[src/rtl/div_pkg.sv]
`default_nettype none
// ============================================================================
// Module  : div_pkg
// Brief   : Shared types, widths and leading-zero count for the divider.
// Rev     : 1.0
// ============================================================================
package div_pkg;

    localparam int DATA_W = 32;
    localparam int SH_W   = 5;

    typedef enum logic [1:0] {
        IDLE = 2'd0,
        NORM = 2'd1,
        ITER = 2'd2,
        DONE = 2'd3
    } state_t;

    // Zero input yields an unspecified count; the divider only asks for non-zero values.
    function automatic logic [SH_W-1:0] clz32(input logic [DATA_W-1:0] v);
        logic [SH_W-1:0] n;
        logic            found;
        n     = '0;
        found = 1'b0;
        for (int i = DATA_W - 1; i >= 0; i--) begin
            if (!found) begin
                if (v[i]) found = 1'b1;
                else      n     = n + 5'd1;
            end
        end
        return n;
    endfunction

endpackage
`default_nettype wire

[src/rtl/div_seq_ctrl_barrel.sv]
`default_nettype none
// ============================================================================
// Module  : BarrelShifter32
// Brief   : 32-bit logarithmic barrel shifter, LR=1 shifts left, LR=0 right.
// Rev     : 1.0
// ============================================================================
module BarrelShifter32 (
    input  logic [4:0]  SH,
    input  logic        LR,
    input  logic [31:0] Input,
    output logic [31:0] Output
);

    logic [31:0] w_stage [0:5];

    assign w_stage[0] = Input;

    genvar gi;
    generate
        for (gi = 0; gi < 5; gi++) begin : g_stage
            assign w_stage[gi+1] = !SH[gi] ? w_stage[gi] :
                                   (LR ? (w_stage[gi] << (1 << gi))
                                       : (w_stage[gi] >> (1 << gi)));
        end
    endgenerate

    assign Output = w_stage[5];

endmodule
`default_nettype wire

[src/rtl/div_seq_ctrl.sv]
`default_nettype none
// ============================================================================
// Module  : div_seq_ctrl
// Brief   : Sequential 32-bit unsigned restoring divider with normalisation.
// Rev     : 1.0
// ============================================================================
module div_seq_ctrl
    import div_pkg::*;
#(
    parameter logic [31:0] DBZ_QUOT = 32'hFFFF_FFFF
) (
    input  logic        clk,
    input  logic        rst,
    input  logic        start_valid,
    output logic        start_ready,
    input  logic [31:0] dividend,
    input  logic [31:0] divisor,
    output logic        res_valid,
    input  logic        res_ready,
    output logic [31:0] quotient,
    output logic [31:0] remainder,
    output logic        dbz,
    output logic        busy
);

    state_t              r_state, w_state_n;
    logic [DATA_W-1:0]   r_quo, w_quo_n;
    logic [DATA_W-1:0]   r_rem, w_rem_n;
    logic [DATA_W-1:0]   r_dsr, w_dsr_n;
    logic [SH_W-1:0]     r_cnt, w_cnt_n;
    logic                r_dbz, w_dbz_n;

    logic [SH_W-1:0]     w_k;
    logic [DATA_W-1:0]   w_dsr_norm;
    logic [DATA_W-1:0]   w_dsr_shr;

    assign w_k       = clz32(r_dsr);
    assign w_dsr_shr = r_dsr >> 1;

    // Normalise the divisor so its MSB is set; the quotient then needs k+1 steps.
    BarrelShifter32 u_shift (
        .SH     (w_k),
        .LR     (1'b1),
        .Input  (r_dsr),
        .Output (w_dsr_norm)
    );

    always_ff @(posedge clk) begin
        if (rst) r_state <= IDLE;
        else     r_state <= w_state_n;
    end

    always_comb begin
        w_state_n = r_state;
        w_quo_n   = r_quo;
        w_rem_n   = r_rem;
        w_dsr_n   = r_dsr;
        w_cnt_n   = r_cnt;
        w_dbz_n   = r_dbz;
        case (r_state)
            IDLE: begin
                if (start_valid) begin
                    w_rem_n = dividend;
                    if (divisor == '0) begin
                        w_quo_n   = DBZ_QUOT;
                        w_dbz_n   = 1'b1;
                        w_state_n = DONE;
                    end else begin
                        w_quo_n   = '0;
                        w_dsr_n   = divisor;
                        w_dbz_n   = 1'b0;
                        w_state_n = NORM;
                    end
                end
            end
            NORM: begin
                w_dsr_n   = w_dsr_norm;
                w_cnt_n   = w_k;
                w_state_n = ITER;
            end
            ITER: begin
                if (r_rem >= r_dsr) begin
                    w_rem_n = r_rem - r_dsr;
                    w_quo_n = {r_quo[DATA_W-2:0], 1'b1};
                end else begin
                    w_quo_n = {r_quo[DATA_W-2:0], 1'b0};
                end
                w_dsr_n = w_dsr_shr;
                if (r_cnt == '0) w_state_n = DONE;
                else             w_cnt_n   = r_cnt - 5'd1;
            end
            DONE: begin
                if (res_ready) begin
                    w_dbz_n   = 1'b0;
                    w_state_n = IDLE;
                end
            end
            default: w_state_n = IDLE;
        endcase
    end

    always_ff @(posedge clk) begin
        if (rst) begin
            r_quo <= '0;
            r_rem <= '0;
            r_dsr <= '0;
            r_cnt <= '0;
            r_dbz <= 1'b0;
        end else begin
            r_quo <= w_quo_n;
            r_rem <= w_rem_n;
            r_dsr <= w_dsr_n;
            r_cnt <= w_cnt_n;
            r_dbz <= w_dbz_n;
        end
    end

    assign start_ready = (r_state == IDLE);
    assign busy        = (r_state != IDLE);
    assign res_valid   = (r_state == DONE);
    assign quotient    = r_quo;
    assign remainder   = r_rem;
    assign dbz         = r_dbz;

endmodule
`default_nettype wire

[config.mk]
export PLATFORM = ihp-sg13g2
export DESIGN_NAME = div_seq_ctrl
export DESIGN_NICKNAME = d
export VERILOG_FILES = /design/src/rtl/div_pkg.sv /design/src/rtl/div_seq_ctrl_barrel.sv /design/src/rtl/div_seq_ctrl.sv
export SDC_FILE = /design/constraint.sdc
export NUM_CORES = 1
export LEC_CHECK = 0
export ABC_AREA = 1
export BUFFER_PORTS_ARGS = -buffer_cell sg13g2_buf_2
export CAP_MARGIN = 10
export CORE_AREA = 20 20 198 201
export CTS_CLUSTER_SIZE = 6
export DETAILED_ROUTE_END_ITERATION = 8
export DIE_AREA = 0 0 218 221
export PLACE_DENSITY = 0.72
export SYNTH_ARGS = -nofsm -noshare
export SYNTH_HDL_FRONTEND = slang
export SYNTH_SLANG_ARGS = --single-unit
[constraint.sdc]
create_clock -name clk -period 5 [get_ports clk]
set_clock_uncertainty 0.05 [all_clocks]
set_input_delay 0.5 -clock clk [delete_from_list [all_inputs] [get_ports clk]]
set_output_delay 0.5 -clock clk [all_outputs]
set_load 0.02 [all_outputs]
* Yosys cells after proc, flatten, opt, wreduce, memory -nomap -nowiden
Cells that the tools add are included.
** Word-level totals
- Register bits :: 104
- Input bits :: 68
- Output and inout bits :: 68
- Logic and storage cells :: 216
** Cells by class
- Add/sub/neg operators :: 33
- Order comparisons :: 1
- Equality and inequality tests :: 10
- Muxes and demuxes :: 150
- Reduce and logical (&&, ||, !) cells :: 15
** Operator list (number)
- two-way mux 32 bit :: 11
- two-way mux 5 bit :: 63
- adder 5 x 1 -> 5 bit (second input constant) :: 31
- one-hot mux 32 bit (2 select lines) :: 2
- one-hot mux 32 bit (3 select lines) :: 1
- two-way mux 1 bit :: 66
- >= comparator 32 bit :: 1
- logical NOT 32 bit :: 1
- subtractor 32 bit :: 1
- AND reduction 3 bit :: 4
- != test 2 bit (second input constant) :: 5
- one-hot mux 5 bit (2 select lines) :: 1
- two-way mux 2 bit :: 4
- one-hot mux 2 bit (4 select lines) :: 1
- nonzero test 2 bit :: 4
- != test 6 x 1 -> 1 bit (second input constant) :: 1
- logical NOT 5 bit :: 1
- subtractor 5 x 1 -> 5 bit (second input constant) :: 1
- equality test 2 bit (second input constant) :: 2
- AND reduction 2 bit :: 2
- AND reduction 4 bit :: 1
- nonzero test 3 bit :: 1
- equality test 2 x 1 -> 1 bit (second input constant) :: 1
- logical NOT 2 bit :: 1
- 2 further kinds :: 2

* Logic depth before layout (Yosys ltp)
Gate-level depths: netlist of run 1.
- Depth after elaboration :: 100
- Depth in mapped cells :: 53
- Gate-level depth less buffers :: 50

* Cells and area by module
A second synthesis of run 1 with hierarchy kept.
** Unflattened totals
- Cell total of the unflattened synthesis :: 1758
- Area, all modules :: 19063.0 µm²
** Modules (own cells, without submodules)
- div_seq_ctrl :: times used 1, cells each 1068, area an instance 13411.2 µm², sequential area each 5094.8 µm²
- BarrelShifter32 :: times used 1, cells each 690, area an instance 5651.7 µm², sequential area each 0.0 µm²

* Least setup slack after synthesis of run 1
OpenSTA, ideal clock, no wires.
- Path type :: register to register
- Start :: register r_dsr[31]
- End :: register r_dsr[19]
- Library setup time :: 0.125 ns
- Arrival time :: 4.448 ns
- Required time :: 4.825 ns
- Setup slack :: 0.377 ns
- Stages on the path, launching flop included :: 45
- Buffers on the path :: 3
- Clock period less this slack :: 4.623 ns
- Cell sequence :: dfrbpq_1 -> buf_8 -> inv_2 -> nand2_1 -> nor2b_2 -> o21ai_1 -> nand2_1 -> nand2_1 -> nand2_1 -> nand3_1 -> o21ai_1 -> nand3_1 -> nand2_1 -> nand3_1 -> o21ai_1 -> nand2_2 -> nand2_2 -> nand2_2 -> [... 9 more ...] -> nand3_1 -> o21ai_1 -> nand3_1 -> nand2_1 -> nand3_1 -> o21ai_1 -> nand2_2 -> nand2_2 -> nand3_1 -> nand2_2 -> buf_8 -> inv_8 -> buf_8 -> a21oi_1 -> nor2_1 -> a21o_1 -> o21ai_1 -> a21oi_1
** Between the ends
- Cells in the longest elaborated chain, start to end :: 100
- Elaborated cells between the ends (all ways) :: 131
- Classes of those cells :: 31 x add/sub; 100 x mux
** Ends and longest elaborated chain
- start: declaration :: RTL line div_seq_ctrl.sv:29 : logic [DATA_W-1:0] r_dsr, w_dsr_n;
- start signal: assignment :: RTL line div_seq_ctrl.sv:112 : r_dsr <= w_dsr_n;
- two-way mux 1 bit :: RTL line div_pkg.sv:27 : if (v[i]) found = 1'b1;
- adder 5 x 1 -> 5 bit :: RTL line div_pkg.sv:28 : else n = n + 5'd1;
- two-way mux 5 bit :: RTL line div_pkg.sv:27
- two-way mux 5 bit :: RTL line div_pkg.sv:26 : if (!found) begin
- adder 5 x 1 -> 5 bit :: RTL line div_pkg.sv:28
- two-way mux 5 bit :: RTL line div_pkg.sv:27
- two-way mux 5 bit :: RTL line div_pkg.sv:26
- adder 5 x 1 -> 5 bit :: RTL line div_pkg.sv:28
- [... 81 more ...]
- two-way mux 5 bit :: RTL line div_pkg.sv:27
- two-way mux 5 bit :: RTL line div_pkg.sv:26
- adder 5 x 1 -> 5 bit :: RTL line div_pkg.sv:28
- two-way mux 5 bit :: RTL line div_pkg.sv:27
- two-way mux 5 bit (*) :: RTL line div_pkg.sv:26
- two-way mux 32 bit (4 in a row) :: RTL line div_seq_ctrl_barrel.sv:21 : assign w_stage[gi+1] = !SH[gi] ? w_stage[gi] :
- two-way mux 32 bit (*) :: RTL line div_seq_ctrl_barrel.sv:21
- one-hot mux 32 bit (3 select lines) (*) :: RTL line div_seq_ctrl.sv:60 : case (r_state)
Every way passes the cells marked *; elsewhere a longest branch is shown, timed or not. The select of a mux whose other input is x is not followed.
A chain may end at the register's enable or synchronous reset.

* Worst setup path in the final report of run 1
- Start :: register r_dsr[29]
- End :: register r_dsr[25]
** Between the ends
- Cells in the longest elaborated chain, start to end :: 95
- Elaborated cells between the ends (all ways) :: 125
- Classes of those cells :: 29 x add/sub; 96 x mux
** Ends and longest elaborated chain (RTL line)
- two-way mux 5 bit :: div_pkg.sv:27
- two-way mux 5 bit :: div_pkg.sv:26
- adder 5 x 1 -> 5 bit :: div_pkg.sv:28
- two-way mux 5 bit :: div_pkg.sv:27
- two-way mux 5 bit :: div_pkg.sv:26
- adder 5 x 1 -> 5 bit :: div_pkg.sv:28
- two-way mux 5 bit :: div_pkg.sv:27
- two-way mux 5 bit :: div_pkg.sv:26
- [... 76 more ...]
- two-way mux 5 bit :: div_pkg.sv:27
- two-way mux 5 bit :: div_pkg.sv:26
- adder 5 x 1 -> 5 bit :: div_pkg.sv:28
- two-way mux 5 bit :: div_pkg.sv:27
- two-way mux 5 bit (*) :: div_pkg.sv:26
- two-way mux 32 bit (4 in a row) :: div_seq_ctrl_barrel.sv:21
- two-way mux 32 bit (*) :: div_seq_ctrl_barrel.sv:21
- one-hot mux 32 bit (3 select lines) (*) :: div_seq_ctrl.sv:60
Marks and branches as above.

==> key figures, run 1 <==
Routing
  – Routed wl Metal3: 19,000 um
  – DRT antenna net count: 0
  – Initial DRT Pass Iterations: 5
  – Metal4 routed WL: 2460 um
  – Metal2 WL: 20,800 um
  – Via count: 10.4k
  – Wirelength per Cell: 24.3 um
  – Initial drt markers: 707
  – DRC Markers: 0
  – Via density: 5.97
  – WL final: 42,300 um

Power and ir drop
  – PD cells: 284 nW/um2
  – Leak Pwr: 822 nW
  – Tot Pwr: 5.65 mW
  – Max VDD drop: 11,100 uV

Critical path
  – Slowest cell on crit path: dfrbpq_2
  – Crit end category: register
  – Most frequent CP cell: nand2_2
  – CP arrival: 5310 ps
  – Worst endpoint required time: 5130 ps
  – Crit-path max FO: 8
  – Max incr delay on CP: 220 ps
  – Family with the most delay on the worst path: simple AND/OR/NAND/NOR gates
  – Worst setup SP type: register
  – Setup Crit Path Kind: register to register
  – Worst Path Buf+Inv: 7

Floorplanning
  – Core Box Area: 31,600 um2
  – IO Pins: 136
  – Die area: 48,200 um2
  – Die outline width: 218 um
  – # Taps: 0
  – FP Rows: 47
  – Die Ht: 221 um
  – Initial Util: 49.6%

Min path
  – Hold Path Class: register to register

Global route
  – Total track usage: 11.1%
  – Initial antenna violation count: 0
  – Total grt overflow: 0
  – First-pass GRT wire length: 62,400 um
  – Pin count of the biggest net entering global routing: 17
  – Number of global-route vias before repair: 9,638

STA
  – Fin. max-slew vios: 0
  – Final worst-path cycle share: 104%
  – Worst rel slew slack: 88.5%
  – Final hold vios: 0
  – Max-fanout violation count: 1
  – Post-layout minimum cycle time: 5180 ps
  – # setup viols final: 32
  – Unrepaired setup endpoints after global routing: true
  – Final setup margin: -182 ps
  – Least-Margin Pin Slew: 289 ps
  – Setup TNS: -3740 ps
  – Max Clk Rate: 193 MHz

CTS
  – Clock latency on the worst-skew pair: 300 ps
  – CTS Buffer Depth: 2
  – TritonCTS Sinks: 104
  – Clk root buf: buf_8
  – CTS Buf Count: 17
  – CTS H-tree lvls: 4
  – Clock transition at path regs: 30 ps
  – Hold_buf cts: 0
  – CTS tree: done

Placed design
  – # port buffers: 135
  – Post-DP HPWL: 33,200 um
  – GPL Wtd Cong: 0.556

Yosys
  – Area leader, netlist: dfrbpq_1
  – Top_reg_cell synth: dfrbpq_1
  – Top-count cell post-synth: nand2_1
  – Syn_area_per_cell: 11.7 um2
  – Syn Inst Count: 1,333
  – Mapped cell area: 15,600 um2
  – Seq cells post-synth: 104
  – Top cells by count, synth: nand2_1, a21oi_1, nand3_1
  – Post-synthesis sequential area ratio: 32.6%
  – Synth unique cells: 34
  – Yosys warnings: 1
  – Yosys top cell area share: 32.6%
  – Dominant cells by area after synthesis: dfrbpq_1, nand2_1, a21oi_1

Cells and area
  – Share of post-route cells with drive strength above 1: 16.7%
  – Final nets: 1,804
  – ANT cells: 0
  – Fin util: 63.1%
  – Layout area overhead: 27.2%

Job
  – Max_cap viols: 0

Run status
  – Failing checks: fanout limit, setup timing
  – Run status: finished with violations
## worst min-delay path, cell delays in order (launching register included)
cell and delay, ps:
dfrbpq_1 180, nand2_1 40, a21oi_1 50
## cells in the final DEF, fill, tap and decap left out, types with 3 or more instances in the layout
master / netlist / layout
a21o_1: 6 / 6
a21oi_1: 164 / 143
a21oi_2: 2 / 23
a221oi_1: 36 / 36
a22oi_1: 32 / 32
and2_1: 4 / 4
buf_1: 78 / 200
buf_16: 0 / 17
buf_2: 5 / 160
buf_4: 7 / 5
buf_8: 7 / 13
dfrbpq_1: 104 / 99
dfrbpq_2: 0 / 5
inv_1: 108 / 112
inv_2: 1 / 3
inv_4: 2 / 4
nand2_1: 254 / 224
nand2_2: 13 / 43
nand2b_1: 53 / 53
nand3_1: 138 / 138
nand4_1: 5 / 5
nor2_1: 119 / 114
nor2_2: 4 / 9
nor2b_1: 27 / 24
nor2b_2: 1 / 4
nor3_1: 13 / 11
nor3_2: 2 / 4
nor4_1: 8 / 8
o21ai_1: 116 / 116
tiehi: 1 / 104
xnor2_1: 11 / 11
xor2_1: 5 / 5
## through the flow
| stage | std cells | area [um2] | hold slack (ps) | worst slack, ps |
|---|---|---|---|---|
| CTS | 1683 | 19000 | 270 | 0.193 |
| finish | 1742 | 19900 | 261 | -182 |
| global placement | 1613 | 17800 | 248 | -103 |
| floorplan | 1436 | 16400 | 244 | 377 |
| detailed placement | 1613 | 17800 | 261 | -226 |
| global route | 1742 | 19900 | 281 | -561 |
## sequential cells by signal, summed over array words and instances (netlist names)
| name | count |
|---|---|
| r_dsr | 32 |
| r_state | 2 |
| dbz | 1 |
| quotient | 32 |
| remainder | 32 |
| r_cnt | 5 |
## power breakdown
group | switching, mW | total [mW] | internal, mW
clock | 0.271 | 0.755 | 0.484
sequential | 0.179 | 1.58 | 1.40
combinational | 2.01 | 3.32 | 1.31
total | 2.46 | 5.65 | 3.19
## routing by layer
layer,share of wire [%],GRT usage [%]
Metal3,45,18.2
Metal4,5.8,0.288
Metal2,49,27.0
Metal5,0.19,0
## area by class of cell
cell class,instances,area [um2]
tie,104,755
clock buffer,17,749
clock inverter,8,43.5
multi-input combinational,1019,9300
fill,1786,11700
sequential,104,5100
inverter,112,650
timing repair buffer,378,3300
## path summary, 6_finish.rpt
path / end / slack, ps / from / depth (start not counted)
worst max-delay path: r_dsr[25] / -180 / r_dsr[29] / 48
worst min-delay path: r_cnt[4] / 260 / r_cnt[4] / 2
worst max register to register: r_dsr[25] / -180 / r_dsr[29] / 48
worst min register to register: r_cnt[4] / 260 / r_cnt[4] / 2
## repair_timing
| action | CTS | global route |
|---|---|---|
| cloned | 0 | 0 |
| endpoints found under the setup margin | 33 | 70 |
| pin swaps | 11 | 93 |
| resized for setup | 6 | 104 |
| setup buffers | 45 | 64 |
| endpoints found under the hold margin | 0 | 0 |
## logic make-up after synthesis
| group | after synthesis | share of synthesized area, % |
|---|---|---|
| other | 1 | 0.0464 |
| xor gates and xnor gates | 16 | 1.48 |
| AOI/OAI and AO/OA | 356 | 22.5 |
| buffers and inverters | 209 | 9.67 |
| and+or+nand+nor | 647 | 33.8 |
| DFF | 104 | 32.6 |
Note: power is estimated with default switching activity, not from simulation.
==> run 2, diff against run 1 <==
Settings changed: HOLD_SLACK_MARGIN from default to 0.03, SETUP_SLACK_MARGIN from default to 0.1.
==> run 2 against run 1 <==
- the run still ends with fanout limit, setup timing unresolved
- sequential cell count unchanged
- wire length is 7.5% higher
- sequential share of layout area shrank 0.57 points
- highest routed layer unchanged
==> key figures, run 2 (same netlist as run 1, synthesis figures left out) <==
Global route
  – Total track usage: 12.1%
  – Initial antenna violation count: 0
  – Total grt overflow: 0
  – Number of global-route vias before repair: 10.3k
  – First-pass GRT wire length: 67,800 um
  – Pin count of the biggest net entering global routing: 17

Floorplanning
  – # Taps: 0
  – Core Box Area: 31,600 um2
  – Die Ht: 221 um
  – Die area: 48,200 um2
  – IO Pins: 136
  – Die outline width: 218 um
  – FP Rows: 47
  – Initial Util: 49.6%

Cells and area
  – Layout area overhead: 30.0%
  – Most frequent cells in the layout: buf_1, nand2_1, buf_2, a21oi_1, nand3_1
  – Post-Layout Cell Count: 1,842
  – Share of post-route cells with drive strength above 1: 13.7%
  – Design area: 20,300 um2
  – ANT cells: 0
  – Final nets: 1,904
  – Fillers: 1,746
  – Most common cell after layout, fill and taps aside: buf_1

STA
  – Final hold slack: 269 ps
  – Final hold vios: 0
  – Max Clk Rate: 171 MHz
  – Unrepaired setup endpoints after global routing: true
  – Worst rel slew slack: 87.9%
  – Post-layout minimum cycle time: 5840 ps
  – # setup viols final: 37
  – Fin. max-slew vios: 0
  – Final worst-path cycle share: 117%
  – Least-Margin Pin Slew: 305 ps
  – Final setup margin: -845 ps
  – Max-fanout violation count: 1

Routing
  – DRT antenna net count: 0
  – WL final: 45,500 um
  – Via count: 11.2k
  – DRC Markers: 0
  – Wirelength per Cell: 24.7 um
  – Via density: 6.07
  – Initial DRT Pass Iterations: 5
  – Initial drt markers: 896

Critical path
  – Worst Path Buf+Inv: 33
  – CP startpoint: r_dsr[30]
  – R2R cell count: 66
  – Crit end category: register
  – Crit-path max FO: 4
  – Reg-to-reg endpoint: r_dsr[29]
  – RR Startpoint: r_dsr[30]
  – CP arrival: 5970 ps
  – R2R setup slack: -840 ps
  – Slowest cell on crit path: dfrbpq_1
  – Most frequent CP cell: buf_1
  – Worst setup SP type: register
  – Cell depth of the worst setup path: 66
  – Family with the most delay on the worst path: buffers and inverters
  – Worst endpoint required time: 5130 ps
  – Setup Crit Path Kind: register to register
  – Max incr delay on CP: 240 ps
  – End of the critical path: r_dsr[29]

Run status
  – Run status: finished with violations
  – Failing checks: fanout limit, setup timing

Job
  – Max_cap viols: 0

Placed design
  – Post-DP HPWL: 33,200 um
  – GPL Wtd Cong: 0.556
  – Post-DP Area: 17,800 um2
  – Placed cells: 1,613
  – # port buffers: 135

Power and ir drop
  – PD cells: 278 nW/um2
  – Register share of total power: 28.0%
  – Switch Pwr: 2.48 mW
  – Clock power frac: 13.4%
  – Sw Share: 43.9%
  – Leak Pwr: 801 nW
  – Cell-internal power: 3.17 mW
  – Logic pwr share: 58.6%
  – Tot Pwr: 5.65 mW
  – Max VDD drop: 9720 uV

CTS
  – TritonCTS Sinks: 104
  – Hold_buf cts: 0
  – CTS Buffer Depth: 2
  – Clock transition at path regs: 30 ps
  – CTS H-tree lvls: 4
  – Clk root buf: buf_8
  – Clock latency on the worst-skew pair: 300 ps
  – CTS tree: done
  – CTS Buf Count: 17

Min path
  – Hold Path Class: register to register
## run 2: cell types whose count changed in the layout (fill, tap and decap cells not counted), sizes merged
cell	delta
buf	+100
## run 2: what timing repair did
item	4_1_cts	5_1_grt
setup endpoints to repair	34	70
pin swaps	18	40
resized for setup	10	47
setup buffers	176	28
## run 2: tightest hold or removal path, delay by kind of cell (launching register included)
kind,cells,cell delay [ps]
AOI/OAI and AO/OA,1,50
and+or+nand+nor,1,40
DFF,1,190
## run 2: worst min-delay path by stage
stage	to	startpoint	depth (start not counted)
final	quotient[18]	quotient[18]	2
after floorplan	r_cnt[4]	r_cnt[4]	2
after detailed placement	dbz	dbz	2
after global routing	dbz	dbz	2
after CTS	dbz	dbz	2
after global placement	quotient[31]	quotient[31]	2
## run 2: final cells by class
| type | instances | area, um2 | area share, % |
|---|---|---|---|
| timing repair buffer | 478 | 3920 | 19.3 |
| multi-input combinational | 1019 | 9130 | 44.9 |
| clock inverter | 8 | 43.5 | 0.214 |
| tie | 104 | 755 | 3.71 |
| sequential | 104 | 5100 | 25.1 |
| inverter | 112 | 642 | 3.16 |
| clock buffer | 17 | 749 | 3.68 |
## run 2: per-layer routing
metal	up-vias	wire length (um)	track usage, %
Metal4	29	4620	1.21
Metal3	736	19600	18.9
Metal5	-	204	0
Metal1	5479	-	-
Metal2	4945	21100	29.7
## run 2: metrics by stage
stage | setup TNS [ps] | setup WS (ps) | utilization, %
finish | -21560 | -845 | 64.5
CTS | 0 | 99.8 | 63.2
detailed placement | -4960 | -226 | 56.6
floorplan | 0 | 377 | -
global route | -44220 | -1090 | 64.5
global placement | -498 | -103 | 56.6
## run 2: power by group through the flow
stage | Combinational (mW) | Clock (mW) | Sequential, mW
2_1_floorplan | 2.10 | 0 | 1.52
3_3_place_gp | 2.74 | 0 | 1.58
3_5_place_dp | 2.76 | 0 | 1.59
4_1_cts | 2.98 | 0.768 | 1.57
5_1_grt | 3.61 | 0.799 | 1.60
6_report | 3.31 | 0.758 | 1.58
==> run 3, diff against run 2 <==
Settings changed: PLACE_DENSITY 0.72 to 0.69, RECOVER_POWER from default to 50.
Clock period 5 ns to 7.4 ns, I/O delays scaled along.
==> run 3 against run 2 <==
- the flow finishes with violations (fanout limit)
- worst hold slack got worse by 6.6 ps
- final area fell by 11%
- combinational power shrank 47%
- first-iteration DRC count decreased by 38%
- wire length shrank 13%
- register-to-register slack gained 2200 ps
- count of clock-buffer cells in the layout did not move
- critical endpoint is now r_dsr[25]
- highest routed layer unchanged
==> key figures, run 3 (same netlist as run 1, synthesis figures left out) <==
Critical path
  – CP arrival: 6220 ps
  – Setup Crit Path Kind: register to register
  – Worst Path Buf+Inv: 4
  – Most frequent CP cell: nand3_1
  – Crit-path max FO: 8
  – Worst setup SP type: register
  – Crit end category: register
  – Worst endpoint required time: 7530 ps
  – Family with the most delay on the worst path: simple AND/OR/NAND/NOR gates
  – Max incr delay on CP: 290 ps
  – Slowest cell on crit path: dfrbpq_1

Cells and area
  – Most common cell after layout, fill and taps aside: nand2_1
  – Share of post-route cells with drive strength above 1: 6.83%
  – Fillers: 1,935
  – Layout area overhead: 15.7%
  – Register area: 5090 um2
  – ANT cells: 0
  – Final nets: 1,657
  – Area of the multi-input gates: 9030 um2
  – Design area: 18,100 um2
  – Most frequent cells in the layout: nand2_1, buf_1, a21oi_1, nand3_1, nor2_1

Routing
  – Wirelength per Cell: 24.8 um
  – Initial DRT Pass Iterations: 5
  – Via count: 9,598
  – DRT antenna net count: 0
  – DRC Markers: 0
  – WL final: 39,500 um
  – Via density: 6.02
  – Initial drt markers: 559

Floorplanning
  – Die Ht: 221 um
  – IO Pins: 136
  – Core Box Area: 31,600 um2
  – Initial Util: 49.6%
  – Die outline width: 218 um
  – # Taps: 0
  – Die area: 48,200 um2
  – FP Rows: 47

Global route
  – Pin count of the biggest net entering global routing: 17
  – First-pass GRT wire length: 60,600 um
  – Number of global-route vias before repair: 9,337
  – Total grt overflow: 0
  – Total track usage: 10.8%
  – Initial antenna violation count: 0

STA
  – Max-fanout violation count: 1
  – Unrepaired setup endpoints after global routing: false
  – Final worst-path cycle share: 82.2%
  – Worst rel slew slack: 89.5%
  – Max Clk Rate: 164 MHz
  – Final hold slack: 262 ps
  – Setup TNS: 0 ps
  – # setup viols final: 0
  – Post-layout minimum cycle time: 6090 ps
  – Least-Margin Pin Slew: 264 ps
  – Final hold vios: 0
  – Fin. max-slew vios: 0

Power and ir drop
  – Tot Pwr: 3.35 mW
  – PD cells: 185 nW/um2
  – Leak Pwr: 896 nW
  – Max VDD drop: 3390 uV

Placed design
  – Post-DP HPWL: 32,800 um
  – Post-DP Area: 17,400 um2
  – # port buffers: 135
  – GPL Wtd Cong: 0.540

CTS
  – CTS Buffer Depth: 2
  – Clock latency on the worst-skew pair: 300 ps
  – CTS tree: done
  – Clock transition at path regs: 30 ps
  – # resized after CTS: 0
  – CTS H-tree lvls: 4
  – TritonCTS Sinks: 104
  – CTS Buf Count: 17
  – Clk root buf: buf_8
  – Setup bufs post-CTS: 0
  – Hold_buf cts: 0

Min path
  – Hold Path Class: register to register

Run status
  – Run status: finished with violations
  – Failing checks: fanout limit

Job
  – Max_cap viols: 0
[run 3: cell types whose count changed in the layout (fill, tap and decap cells not counted), sizes merged]
cell | previous run | this run
buf | 495 | 248
[run 3: area by class of cell]
| class | count | area share (%) |
|---|---|---|
| clock buffers | 17 | 4.14 |
| clock inverters | 8 | 0.241 |
| inverters | 112 | 3.51 |
| multi-input cells | 1019 | 49.9 |
| flip-flops and latches | 104 | 28.1 |
| tie cells | 104 | 4.17 |
| repair buffers | 231 | 9.92 |
[run 3: path summary, 6_finish.rpt]
| path | from | endpoint | slack [ps] | depth (start not counted) |
|---|---|---|---|---|
| setup / recovery | r_dsr[31] | r_dsr[25] | 1310 | 44 |
| hold / removal | quotient[31] | quotient[31] | 260 | 2 |
| setup reg to reg | r_dsr[31] | r_dsr[25] | 1310 | 44 |
| hold reg to reg | quotient[31] | quotient[31] | 260 | 2 |
[run 3: metal layers]
metal	wire (um)	up-vias	share of wire (%)	GRT usage (%)
Metal3	18400	294	47	17.7
Metal1	-	4981	-	-
Metal2	19100	4315	48	25.8
Metal5	27	-	0.068	0
Metal4	1970	8	5.0	0.751
[run 3: stage by stage]
stage	std cells	worst slack, ps	util (%)
global placement	1570	1780	55.3
detailed placement	1570	1570	55.3
finish	1595	1310	57.4
floorplan	1436	2780	-
CTS	1595	1470	57.8
global route	1595	652	57.4
[run 3: where the power goes]
group	total [mW]	internal (mW)	switching, mW
logic	1.77	0.603	1.17
registers	1.07	0.944	0.125
clock network	0.503	0.327	0.176
total	3.35	1.87	1.47
[run 3: worst reg2reg max path, delay by kind of cell, from the launching register on]
family          cells  stage delay [ps]
compound gates     12             1810
buf+inv             4              590
flops               1              290
simple gates       28             3200
